**src/rtl/store_lane_packer_pkg.sv**
```systemverilog
// Shared types and constants for the store lane packer: size encodings,
// the all-lanes byte-enable and the layout of one buffered store entry.
package store_pkg;

    // Store access size as carried on st_size.
    typedef enum logic [1:0] {
        SZ_BYTE = 2'b00,
        SZ_HALF = 2'b01,
        SZ_WORD = 2'b10,
        SZ_ILL  = 2'b11
    } size_e;

    // All four byte lanes enabled (full-word store).
    localparam logic [3:0] BE_ALL = 4'b1111;

    // One packed store waiting for memory: word address, lane-replicated
    // data and per-lane byte enables.
    typedef struct packed {
        logic [31:0] addr;
        logic [31:0] wdata;
        logic [3:0]  be;
    } entry_t;

endpackage

```
**src/rtl/store_lane_packer_if.sv**
```systemverilog
// Bus bundle between the execute/memory stage (store request side), the
// data memory (head-entry side) and the exception logic (misalign report).
// master = the environment driving requests and memory ready,
// slave  = the packer itself.
interface store_lane_packer_if #(
    parameter int CNT_W = 2
);

    // Store request side
    logic              st_valid;
    logic              st_ready;
    logic [31:0]       st_addr;
    logic [31:0]       st_data;
    logic [1:0]        st_size;

    // Memory side
    logic              mem_valid;
    logic              mem_ready;
    logic [31:0]       mem_addr;
    logic [31:0]       mem_wdata;
    logic [3:0]        mem_be;

    // Exception report and status
    logic              misalign;
    logic [31:0]       misalign_addr;
    logic [CNT_W-1:0]  count;
    logic              empty;

    modport master (
        output st_valid, st_addr, st_data, st_size, mem_ready,
        input  st_ready, mem_valid, mem_addr, mem_wdata, mem_be,
        input  misalign, misalign_addr, count, empty
    );

    modport slave (
        input  st_valid, st_addr, st_data, st_size, mem_ready,
        output st_ready, mem_valid, mem_addr, mem_wdata, mem_be,
        output misalign, misalign_addr, count, empty
    );

endinterface

```
**src/rtl/store_lane_packer_lane_map.sv**
```systemverilog
// Combinational lane mapper: places the low byte / half / full register
// value onto the little-endian byte lanes of a 32-bit word, produces the
// matching byte enables and decides whether the access is aligned.
module store_lane_map
    import store_pkg::*;
(
    input  logic [1:0]  i_addr,
    input  logic [1:0]  i_size,
    input  logic [31:0] i_data,
    output logic [31:0] o_wdata,
    output logic [3:0]  o_be,
    output logic        o_legal
);

    // Replicate the source across lanes so the enabled lanes always carry
    // the right bytes regardless of offset; enables select the real target.
    always_comb begin
        o_wdata = i_data;
        o_be    = 4'b0000;
        o_legal = 1'b0;
        case (i_size)
            SZ_BYTE: begin
                o_wdata = {4{i_data[7:0]}};
                o_be    = 4'b0001 << i_addr;
                o_legal = 1'b1;
            end
            SZ_HALF: begin
                o_wdata = {2{i_data[15:0]}};
                o_be    = i_addr[1] ? 4'b1100 : 4'b0011;
                o_legal = ~i_addr[0];
            end
            SZ_WORD: begin
                o_wdata = i_data;
                o_be    = BE_ALL;
                o_legal = (i_addr == 2'b00);
            end
            default: begin
                o_wdata = i_data;
                o_be    = 4'b0000;
                o_legal = 1'b0;
            end
        endcase
    end

endmodule

```
**src/rtl/store_lane_packer.sv**
```systemverilog
// Store lane packer: packs SB/SH/SW requests into byte lanes, buffers up to
// DEPTH of them in program order in front of the data memory, and reports
// misaligned requests to the exception logic instead of enqueuing them.
// The mem_* outputs come from a dedicated head register so they hold steady
// through memory stalls and keep their last value once the buffer drains.
module store_lane_packer
    import store_pkg::*;
#(
    parameter int DEPTH = 2,
    parameter int CNT_W = 2
) (
    input  logic                clk,
    input  logic                rst,
    store_lane_packer_if.slave  bus
);

    localparam int              PTR_W    = (DEPTH > 1) ? $clog2(DEPTH) : 1;
    localparam logic [CNT_W-1:0] FULL_CNT = CNT_W'(DEPTH);

    // Storage and control state
    entry_t            r_mem [DEPTH];
    logic [PTR_W-1:0]  r_wptr;
    logic [PTR_W-1:0]  r_rptr;
    logic [CNT_W-1:0]  r_count;
    entry_t            r_head;
    logic              r_misalign;
    logic [31:0]       r_misalign_addr;

    // Request-side decode
    logic [31:0]       w_wdata;
    logic [3:0]        w_be;
    logic              w_legal;
    logic              w_st_ready;
    logic              w_accept;
    logic              w_push;
    logic              w_pop;
    entry_t            w_new_entry;

    // Next-state helpers
    logic [CNT_W-1:0]  w_count_after_pop;
    logic [CNT_W-1:0]  w_count_next;
    logic [PTR_W-1:0]  w_rptr_next;

    store_lane_map u_lane_map (
        .i_addr  (bus.st_addr[1:0]),
        .i_size  (bus.st_size),
        .i_data  (bus.st_data),
        .o_wdata (w_wdata),
        .o_be    (w_be),
        .o_legal (w_legal)
    );

    // Ready depends only on registered occupancy: a pop in the same cycle
    // does not open a slot until the next cycle, so mem_ready never reaches
    // st_ready combinationally.
    assign w_st_ready  = (r_count != FULL_CNT);
    assign w_accept    = bus.st_valid & w_st_ready;
    assign w_push      = w_accept & w_legal;
    assign w_pop       = (r_count != '0) & bus.mem_ready;
    assign w_new_entry = {bus.st_addr[31:2], 2'b00, w_wdata, w_be};

    assign w_count_after_pop = r_count - CNT_W'(w_pop);
    assign w_count_next      = w_count_after_pop + CNT_W'(w_push);
    assign w_rptr_next       = r_rptr + PTR_W'(w_pop);

    // Entry storage: written on every legal accepted store; contents are
    // only ever read while valid, so no reset is needed here.
    always_ff @(posedge clk) begin
        if (w_push) begin
            r_mem[r_wptr] <= w_new_entry;
        end
    end

    // Pointers and occupancy; pointers wrap naturally because DEPTH is a
    // power of two, full/empty are taken from the count alone.
    always_ff @(posedge clk) begin
        if (rst) begin
            r_wptr  <= '0;
            r_rptr  <= '0;
            r_count <= '0;
        end else begin
            if (w_push) begin
                r_wptr <= r_wptr + PTR_W'(1);
            end
            r_rptr  <= w_rptr_next;
            r_count <= w_count_next;
        end
    end

    // Head register: loads whatever will be at the front next cycle. When
    // the buffer is (or becomes) empty apart from the incoming store, the
    // store bypasses storage, since its slot is being written this very
    // edge. While stalled the same entry is reloaded, so outputs stay put;
    // once empty the register simply holds.
    always_ff @(posedge clk) begin
        if (rst) begin
            r_head <= '0;
        end else if (w_count_next != '0) begin
            if (w_push && (w_count_after_pop == '0)) begin
                r_head <= w_new_entry;
            end else begin
                r_head <= r_mem[w_rptr_next];
            end
        end
    end

    // Misalign report: one-cycle pulse per rejected request, address held
    // until the next rejection. Requests refused by st_ready are not judged.
    always_ff @(posedge clk) begin
        if (rst) begin
            r_misalign      <= 1'b0;
            r_misalign_addr <= '0;
        end else begin
            r_misalign <= w_accept & ~w_legal;
            if (w_accept && !w_legal) begin
                r_misalign_addr <= bus.st_addr;
            end
        end
    end

    assign bus.st_ready      = w_st_ready;
    assign bus.mem_valid     = (r_count != '0);
    assign bus.empty         = (r_count == '0);
    assign bus.count         = r_count;
    assign bus.mem_addr      = r_head.addr;
    assign bus.mem_wdata     = r_head.wdata;
    assign bus.mem_be        = r_head.be;
    assign bus.misalign      = r_misalign;
    assign bus.misalign_addr = r_misalign_addr;

endmodule

```
**src/flat_wrapper.sv**
```systemverilog
// flat-port wrapper written by rule: the top's interface ports become plain ports
module store_lane_packer_flat import store_pkg::*;
#(
    parameter int DEPTH = 2,
    parameter int CNT_W = 2
)
  (clk, rst, bus_st_valid, bus_st_addr, bus_st_data, bus_st_size, bus_mem_ready, bus_st_ready, bus_mem_valid, bus_mem_addr, bus_mem_wdata, bus_mem_be, bus_misalign, bus_misalign_addr, bus_count, bus_empty);
  store_lane_packer_if #(.CNT_W(CNT_W)) bus_i ();
  input  logic clk;
  input  logic rst;
  input wire logic [$bits(bus_i.st_valid)-1:0] bus_st_valid;
  input wire logic [$bits(bus_i.st_addr)-1:0] bus_st_addr;
  input wire logic [$bits(bus_i.st_data)-1:0] bus_st_data;
  input wire logic [$bits(bus_i.st_size)-1:0] bus_st_size;
  input wire logic [$bits(bus_i.mem_ready)-1:0] bus_mem_ready;
  output wire logic [$bits(bus_i.st_ready)-1:0] bus_st_ready;
  output wire logic [$bits(bus_i.mem_valid)-1:0] bus_mem_valid;
  output wire logic [$bits(bus_i.mem_addr)-1:0] bus_mem_addr;
  output wire logic [$bits(bus_i.mem_wdata)-1:0] bus_mem_wdata;
  output wire logic [$bits(bus_i.mem_be)-1:0] bus_mem_be;
  output wire logic [$bits(bus_i.misalign)-1:0] bus_misalign;
  output wire logic [$bits(bus_i.misalign_addr)-1:0] bus_misalign_addr;
  output wire logic [$bits(bus_i.count)-1:0] bus_count;
  output wire logic [$bits(bus_i.empty)-1:0] bus_empty;
  assign bus_i.st_valid = bus_st_valid;
  assign bus_i.st_addr = bus_st_addr;
  assign bus_i.st_data = bus_st_data;
  assign bus_i.st_size = bus_st_size;
  assign bus_i.mem_ready = bus_mem_ready;
  assign bus_st_ready = bus_i.st_ready;
  assign bus_mem_valid = bus_i.mem_valid;
  assign bus_mem_addr = bus_i.mem_addr;
  assign bus_mem_wdata = bus_i.mem_wdata;
  assign bus_mem_be = bus_i.mem_be;
  assign bus_misalign = bus_i.misalign;
  assign bus_misalign_addr = bus_i.misalign_addr;
  assign bus_count = bus_i.count;
  assign bus_empty = bus_i.empty;
  store_lane_packer #(.DEPTH(DEPTH), .CNT_W(CNT_W)) u_core (.clk(clk), .rst(rst), .bus(bus_i));
endmodule
```
**config.mk**
```make
export PLATFORM = asap7
export DESIGN_NAME = store_lane_packer_flat
export DESIGN_NICKNAME = d
export VERILOG_FILES = /design/src/rtl/store_lane_packer_pkg.sv /design/src/rtl/store_lane_packer_if.sv /design/src/rtl/store_lane_packer_lane_map.sv /design/src/rtl/store_lane_packer.sv /design/src/flat_wrapper.sv
export SDC_FILE = /design/constraint.sdc
export NUM_CORES = 1
export LEC_CHECK = 0
export BUFFER_PORTS_ARGS = -buffer_cell BUFx4_ASAP7_75t_R
export CORE_ASPECT_RATIO = 1.5
export CORE_UTILIZATION = 55
export CORNER = TC
export DETAILED_ROUTE_END_ITERATION = 10
export GPL_TIMING_DRIVEN = 0
export PLACE_DENSITY_LB_ADDON = 0.05
export SYNTH_ARGS = -nofsm -noshare
export SYNTH_HDL_FRONTEND = slang
export SYNTH_HIERARCHICAL = 1
export SYNTH_MINIMUM_KEEP_SIZE = 0
export SYNTH_SLANG_ARGS = --single-unit
```
**constraint.sdc**
```tcl
# times in ps, capacitances in fF
create_clock -name clk -period 600 [get_ports clk]
set_input_delay 180 -clock clk [delete_from_list [all_inputs] [get_ports clk]]
set_output_delay 180 -clock clk [all_outputs]
set_load 2 [all_outputs]
```
After elaboration in Yosys (flattened, before gate mapping)

Memory sizes are Yosys's and may differ from the RTL's.
Cells that the tools add are included.
W data, S select, Z words.

Register bits after elaboration: 105
RAM bits: 132
Input port bits: 70
Output and inout bits: 106
Word-level logic and storage cells: 39
Memories kept: 1

Memory list:

| memory       | words | width | read ports | clocked after memory_dff | wr ports | line                    | RTL |
|---|---|---|---|---|---|---|---|
| u_core.r_mem | 2     | 66    | 1          | 0                        | 1        | store_lane_packer.sv:21 | `entry_t r_mem [DEPTH];` |

Add/sub/neg operators: 4
Equality and inequality tests: 3
Shifts and indexed selects: 1
Multiplexer cells: 7
Bitwise operators: 6
Reduce and logical (&&, ||, !) cells: 9

Operators with widths:

| kind                  | count |
|---|---|
| $mux W68              | 1 |
| $pmux W32 S2          | 1 |
| $pmux W4 S3           | 1 |
| $logic_not A2 Y1      | 4 |
| $and A1 B1 Y1         | 4 |
| $mux W4               | 1 |
| $reduce_bool A2 Y1    | 2 |
| $shl A1 B2 Y4 const A | 1 |
| $pmux W1 S3           | 1 |
| $add A2 B1 Y2         | 1 |
| $eq A2 B1 Y1 const B  | 1 |
| $eq A2 B2 Y1 const B  | 1 |
| $logic_and A1 B1 Y1   | 2 |
| $mux W1               | 2 |
| $ne A2 B2 Y1 const B  | 1 |
| $not A1 Y1            | 2 |
| $sub A2 B1 Y2         | 1 |
| $add A1 B1 Y1         | 1 |
| $add A1 B1 Y1 const B | 1 |
| $logic_not A1 Y1      | 1 |

Depth between registers and ports, before layout

Gate-level depths: netlist (run 1).

Depth after elaboration: 6
Depth in mapped cells: 10
Depth with buffers taken out: 8

Hierarchy

The synthesis (run 1) kept the hierarchy.

By module, submodules not included:

| module            | instances | cells an instance | area each (µm²) |
|---|---|---|---|
| store_lane_packer | 1         | 1133              | 149.066 |
| store_lane_map    | 1         | 94                | 8.340 |

Worst setup path after synthesis (run 1)

Ideal clock, no wire load.

Kind: in2reg
Start: input bus_st_size[1]
End: register u_core.r_head (netlist bit u_core/bus.mem_addr[23])
Setup time: 17.5 ps
Arrival time: 448.3 ps
Data required time: 582.5 ps
Path slack: 134.1 ps
Cell stages on the path: 10
Path buffers: 3
Cell sequence: INVx1 BUFx3 AO22x2 NAND2x1 OR4x1 NAND2x2 BUFx2 BUFx2 AO32x1 AO21x2

Word-level cells in the longest chain between the ends: 5

RTL lines:

| item                                                        | line                                             | RTL |
|---|---|---|
| start: declaration                                          | flat_wrapper.sv:14                               | `input wire logic [$bits(bus_i.st_size)-1:0] bus_st_size;` |
| $eq A2 B2 Y1, or another cell as far along                  | store_lane_packer_lane_map.sv:21                 | `case (i_size)` |
| $pmux W1 S3 *                                               | store_lane_packer_lane_map.sv:21                 |  |
| via u_core.w_legal                                          | store_lane_packer.sv:32                          | `logic w_legal;` |
| $and A1 B1 Y1 *                                             | store_lane_packer.sv:58                          | `assign w_push = w_accept & w_legal;` |
| $add A2 B1 Y2 / $logic_and A1 B1 Y1 (equally long branches) | store_lane_packer.sv:63, store_lane_packer.sv:99 |  |
| $reduce_bool A2 Y1 / $mux W68 (equally long branches)       | store_lane_packer.sv:98, store_lane_packer.sv:99 |  |
| end signal: assignment                                      | store_lane_packer.sv:100                         | `r_head <= w_new_entry;` |
| end signal: assignment                                      | store_lane_packer.sv:102                         | `r_head <= r_mem[w_rptr_next];` |
| end: declaration                                            | store_lane_packer.sv:25                          | `entry_t r_head;` |

The timed path passes the listed nets; every way through them passes the cells marked *.
A chain may end at the register's enable or synchronous reset.

Worst setup path in the final report (run 1)

Start: input bus_st_size[1]
End: register u_core.r_head (netlist bit u_core/bus.mem_addr[16])

The elaborated chain is that of the path after synthesis.

==> impl_metrics.ini, run 1 <==
[timing]
worst_slew_pin_slew_ps = 68.31
fin_tns_setup_ps = 0
hold_ws_ps = 65.04
slew_headroom_pct = 78.65
fin_ws_ps = 148.5
finalCritPeriodShare_pct = 75.24
setup_violations = 0
period_needed_ps = 451.5
rsz0062_at_grt = no
hold_viol = 0
skew_ps = 7.354
slew_violations = 0
fmax_mhz = 2215

[routing]
dr.pass1.iters = 4
drc_errors = 0
vias_per_cell = 7.182
avgRoutedWirePerCell_microns = 2.352
vias = 11427
first_iter_violations = 242
drt_wl_total_microns = 3742
final_antenna_net_count = 0

[logic_synthesis]
synth-seq-cells = 235
netlist_top_cells_area = DFFHQNx1 (44%), AO21x1 (9.0%), NOR2x1 (6.2%), AND2x2 (5.2%), OAI21x1 (5.0%)
synth_top_area_share_pct = 43.53
syn_avg_cell_area_sq_um = 0.1283
syn_area_sq_um = 157.4
synth_warnings = 34
synthCells = 1227
yosys.area.top_type = DFFHQNx1
ys_seq_area_share_pct = 43.53
ys_types = 29

[power_and_ir_drop]
switchingPower_w = 0.0003937
p_sw_share_pct = 27.86
power.leakage_nw = 170.0
p_seq_share_pct = 49.5
power_density_nw_per_um2 = 7632
clock_power_share_pct = 23.1
internal_power_w = 0.001019
p_comb_share_pct = 27.4
peakVddDrop_v = 0.002228
report.power.total_w = 0.001413

[cells_and_area]
regArea_sq_um = 68.53
multi_input_area_sq_um = 73.61
n_antenna_cell = 0
layout_common_cells = DFFHQNx1 (235), BUFx4 (176), AO21x1 (162)
final.fill_count = 1617
num-nets-final = 1499
post-route-cell-area_sq_um = 185.2
syn_to_final_growth_pct = 17.63
drive_gt1_share_pct = 38.15
final_common_cell = DFFHQNx1

[grt]
grt_max_degree = 13
grt_pass1_wl_microns = 5750
gr-total-overflow = 0
first_global_vias = 10999
grt_usage_pct = 12.48

[clock_network]
cts_setup_buffers = 0
cts_resized = 0
clock_latency_ps = 97
path_clk_slew_ps = 16
h-tree-depth = 1
cts_tree = built
cts_buffers = 26
cts_root_buf = BUFx4
ctsHoldBuffers = 0
clockBufferDepth = 3
cts_sinks = 235

[worst_setup_path]
path_cells = BUFx4 -> INVx1 -> BUFx3 -> AO22x2 -> NAND2x1 -> OR4x1 -> NAND2x2 -> BUFx2 -> BUFx2 -> AO32x1 -> AO21x2
crit_path_max_incr_delay_ps = 48
criticalPathCategory = in -> reg
slowest_stage = OR4x1
arrival_ps = 532
crit_top_cell = BUFx2
cp.required_ps = 680
cp-end-kind = flop
crit_path_max_fanout = 10
worstSetupStartpointType = primary input

[place]
io_buffers = 173
routabilityCongestion = 0.5860
placed_area_sq_um = 179.5
dp_hpwl_microns = 2813
pre_cts_ws_ps = 57.00

[run]
cap_violations = 0

[die]
initial_utilization_pct = 55.71
die_area_sq_um = 359.2
die_h_microns = 22.72
num_rows = 76
io_pins = 176
coreArea_sq_um = 282.6
die_x_microns = 15.81

[outcome]
status = finished, final reports clean

[worst_hold_path]
hold_class = reg -> reg
## cells in the mapped netlist (all sizes together)
cell type  number
AO22            1
INV           112
OA211          33
AO221           1
AND3            6
OR4             1
OAI21          67
OR3            70
AND2           95
AO32           66
TIELO           1
BUF           114
NAND2          60
OA21           43
NOR3            1
NOR2          113
AO21          208
DFFHQN        235
## worst max-delay path, delay by kind of cell
family	cells	cell delay [ps]
compound gates	3	80
buf+inv	5	176
simple gates	3	89
## metrics by stage
| step | std cells | util (%) |
|---|---|---|
| floorplan | 1228 | - |
| global placement | 1553 | 63.54 |
| detailed placement | 1553 | 63.54 |
| CTS | 1591 | 65.53 |
| global route | 1591 | 65.53 |
| finish | 1591 | 65.53 |
## power by group through the flow
| stage | registers (W) | logic [W] | clock network [W] |
|---|---|---|---|
| global route | 0.000704 | 0.000406 | 0.000342 |
| CTS | 0.000699 | 0.000388 | 0.000327 |
| detailed placement | 0.000714 | 0.000386 | 0 |
| global placement | 0.000713 | 0.000384 | 0 |
| finish | 0.000699 | 0.000388 | 0.000326 |
| floorplan | 0.000708 | 0.000296 | 0 |
## final timing paths
path	slack (ps)	from	to	cells after the start
max reg2reg	290	u_core/bus.count[0]	u_core/bus.mem_addr[16]	7
min	65	u_core/r_mem[1][63]	u_core/r_mem[1][63]	2
min reg2reg	65	u_core/r_mem[1][63]	u_core/r_mem[1][63]	2
max	149	bus_st_size[1]	u_core/bus.mem_addr[16]	11
## sequential cells by signal (all words and copies together), names as in the netlist
name,count
u_core/bus.count,2
u_core/r_mem,132
u_core/r_rptr,1
u_core/bus.misalign,1
u_core/bus.misalign_addr,32
u_core/bus.mem_addr,30
u_core/bus.mem_be,4
u_core/bus.mem_wdata,32
u_core/r_wptr,1
## cells by family after synthesis
| family | count (synthesis) | share of synthesized area (%) |
|---|---|---|
| buffers and inverters | 226 | 9.670 |
| other | 1 | 0.02779 |
| AND/OR/NAND/NOR | 346 | 19.51 |
| flip-flops | 235 | 43.53 |
| AO/OA/AOI/OAI | 419 | 27.26 |
## final cells by class
| class | count | share of cell area [%] |
|---|---|---|
| multi-input combinational | 765 | 39.76 |
| tap | 152 | 2.394 |
| tie | 2 | 0.04725 |
| inverter | 112 | 2.701 |
| sequential | 235 | 37.01 |
| timing repair buffer | 173 | 9.536 |
| buffer | 114 | 5.520 |
| clock buffer | 38 | 3.032 |
## metal layers
layer,routed length [microns],GRT usage [%],share of wire (%),up-vias
M7,0,0,0,-
M6,0,0,0,0
M5,94,2.377,2.5,0
M4,326,2.651,8.7,96
M3,2040,29.00,55,689
M2,1280,25.88,34,6112
M1,-,-,-,4530
No activity file was read; power rests on OpenSTA's default activity.
==> inputs of run 2 (changes only) <==
--- a/config.mk
+++ b/config.mk
@@ -7,7 +7,7 @@
 export LEC_CHECK = 0
 export BUFFER_PORTS_ARGS = -buffer_cell BUFx4_ASAP7_75t_R
 export CORE_ASPECT_RATIO = 1.5
-export CORE_UTILIZATION = 55
+export CORE_UTILIZATION = 52
 export CORNER = TC
 export DETAILED_ROUTE_END_ITERATION = 10
 export GPL_TIMING_DRIVEN = 0
==> constraint.sdc (replaced) <==
# times in ps, capacitances in fF
create_clock -name clk -period 370 [get_ports clk]
set_input_delay 111 -clock clk [delete_from_list [all_inputs] [get_ports clk]]
set_output_delay 111 -clock clk [all_outputs]
set_load 2 [all_outputs]
==> impl_metrics.ini, run 2 (synthesis gave the netlist of run 1 again) <==
[place]
placed_area_sq_um = 179.8
io_buffers = 173
routabilityCongestion = 0.5810
pre_cts_ws_ps = -74.53
dp_hpwl_microns = 2770

[worst_setup_path]
timing.rr.end = u_core/bus.mem_addr[24]
rr_startpoint = u_core/bus.count[1]
cp.required_ps = 461
cp.depth = 11
arrival_ps = 450
rrSetupSlack_ps = 59
crit_top_cell = BUFx3
slowest_stage = OR4x1
rr_worst_depth = 9
crit_path_max_incr_delay_ps = 48
cp_top_family = buffers and inverters
critical_path_buf_inv_count = 5
worstSetupStartpointType = primary input
path_cells = BUFx4 -> INVx2 -> BUFx3 -> AO22x2 -> NAND2x1 -> OR4x1 -> NAND2x2 -> NOR3x1 -> BUFx3 -> BUFx3 -> AO21x2
cp-end-kind = flop
crit_path_max_fanout = 10
criticalPathCategory = in -> reg

[timing]
worst_slew_pin_slew_ps = 61.13
setup_violations = 0
fin_ws_ps = 10.80
fmax_mhz = 2784
fin_tns_setup_ps = 0
period_needed_ps = 359.2
finalCritPeriodShare_pct = 97.08
hold_viol = 0
skew_ps = 7.754
slew_violations = 0
slew_headroom_pct = 80.90

[power_and_ir_drop]
clock_power_share_pct = 24.0
p_sw_share_pct = 27.92
p_seq_share_pct = 48.9
power_density_nw_per_um2 = 12450
internal_power_w = 0.001671
p_comb_share_pct = 27.1
switchingPower_w = 0.0006474
peakVddDrop_v = 0.003597
report.power.total_w = 0.002318
power.leakage_nw = 171.8

[die]
coreArea_sq_um = 298.0
io_pins = 176
die_h_microns = 23.31
initial_utilization_pct = 52.83
num_rows = 78
die_x_microns = 16.21
die_area_sq_um = 377.7

[grt]
grt_max_degree = 13
grt_pass1_wl_microns = 5786
grt_usage_pct = 11.97
first_global_vias = 10832
gr-total-overflow = 0

[cells_and_area]
final_common_cell = DFFHQNx1
num-nets-final = 1504
post-route-cell-area_sq_um = 186.3
largest-register = u_core/r_mem
final.fill_count = 1681
layout_common_cells = DFFHQNx1 (235), BUFx4 (176), AO21x1 (162)
utilization_pct = 62.52
syn_to_final_growth_pct = 18.34
regArea_sq_um = 68.53
largest_reg_flops = 132
multi_input_area_sq_um = 73.61
drive_gt1_share_pct = 38.65
n_antenna_cell = 0

[routing]
final_antenna_net_count = 0
vias_per_cell = 7.226
vias = 11598
drt_wl_total_microns = 3790
dr.pass1.iters = 4
drc_errors = 0
first_iter_violations = 240
avgRoutedWirePerCell_microns = 2.361

[clock_network]
path_clk_slew_ps = 16
cts_setup_buffers = 0
h-tree-depth = 1
cts_root_buf = BUFx4
cts_tree = built
cts_resized = 0
clockBufferDepth = 3
cts_buffers = 27
clock_latency_ps = 100
ctsHoldBuffers = 0
cts_sinks = 235

[outcome]
status = finished, final reports clean

[worst_hold_path]
hp-start = rst
hold_class = in -> reg
min_to = u_core/bus.misalign
min_path_cells = 2

[run]
cap_violations = 0
[run 2: changes by cell type in the layout (fill, tap and decap cells not counted), sizes merged]
cell / delta
BUF: +9
INV: +1
[run 2: worst reg2reg max path, stage by stage (launching register included)]
cell	delay, ps
DFFHQNx1	53
BUFx6f	23
BUFx3	19
BUFx3	18
OR4x1	39
NAND2x2	21
NOR3x1	24
BUFx3	34
BUFx3	37
AO21x2	32
[run 2: final cells by class]
| cell class | count | area share [%] |
|---|---|---|
| Multi-Input combinational cell | 765 | 39.52 |
| Sequential cell | 235 | 36.79 |
| Timing Repair Buffer | 177 | 9.667 |
| Buffer | 114 | 5.573 |
| Clock buffer | 43 | 3.209 |
| Inverter | 112 | 2.693 |
| Tap cell | 156 | 2.442 |
| Clock inverter | 1 | 0.06262 |
| Tie cell | 2 | 0.04696 |
[run 2: worst max path at each step]
stage / end / slack [ps] / startpoint
floorplan: u_core/bus.mem_addr[23] / -2 / bus_st_size[1]
global placement: u_core/bus.mem_wdata[29] / -76 / bus_st_size[1]
detailed placement: u_core/bus.mem_wdata[29] / -75 / bus_st_size[1]
CTS: bus_st_ready / 6 / u_core/bus.count[1]
global route: bus_st_ready / -0.7 / u_core/bus.count[1]
finish: u_core/bus.mem_wdata[28] / 11 / bus_st_size[1]
[run 2: power by group through the flow]
stage / clock, W / sequential, W / combinational (W)
6_report: 0.000555 / 0.00113 / 0.000629
5_1_grt: 0.000584 / 0.00114 / 0.000659
4_1_cts: 0.000559 / 0.00113 / 0.000630
3_5_place_dp: 0 / 0.00116 / 0.000627
3_3_place_gp: 0 / 0.00116 / 0.000624
2_1_floorplan: 0 / 0.00115 / 0.000481
[run 2: metrics by stage]
| stage | hold slack (ps) | instances |
|---|---|---|
| after floorplan | 63.43 | 1228 |
| after global placement | 64.48 | 1557 |
| after detailed placement | 64.77 | 1557 |
| after CTS | 27.69 | 1601 |
| after global routing | 24.11 | 1605 |
| final | 32.39 | 1605 |
[run 2: layer usage]
metal | routed length [microns] | share of wire [%] | up-vias | track usage [%]
M7 | 0 | 0 | - | 0
M5 | 101 | 2.7 | 0 | 2.408
M4 | 334 | 8.8 | 102 | 2.854
M2 | 1381 | 36 | 6274 | 25.69
M1 | - | - | 4545 | -
M3 | 1973 | 52 | 677 | 26.78
M6 | 0 | 0 | 0 | 0
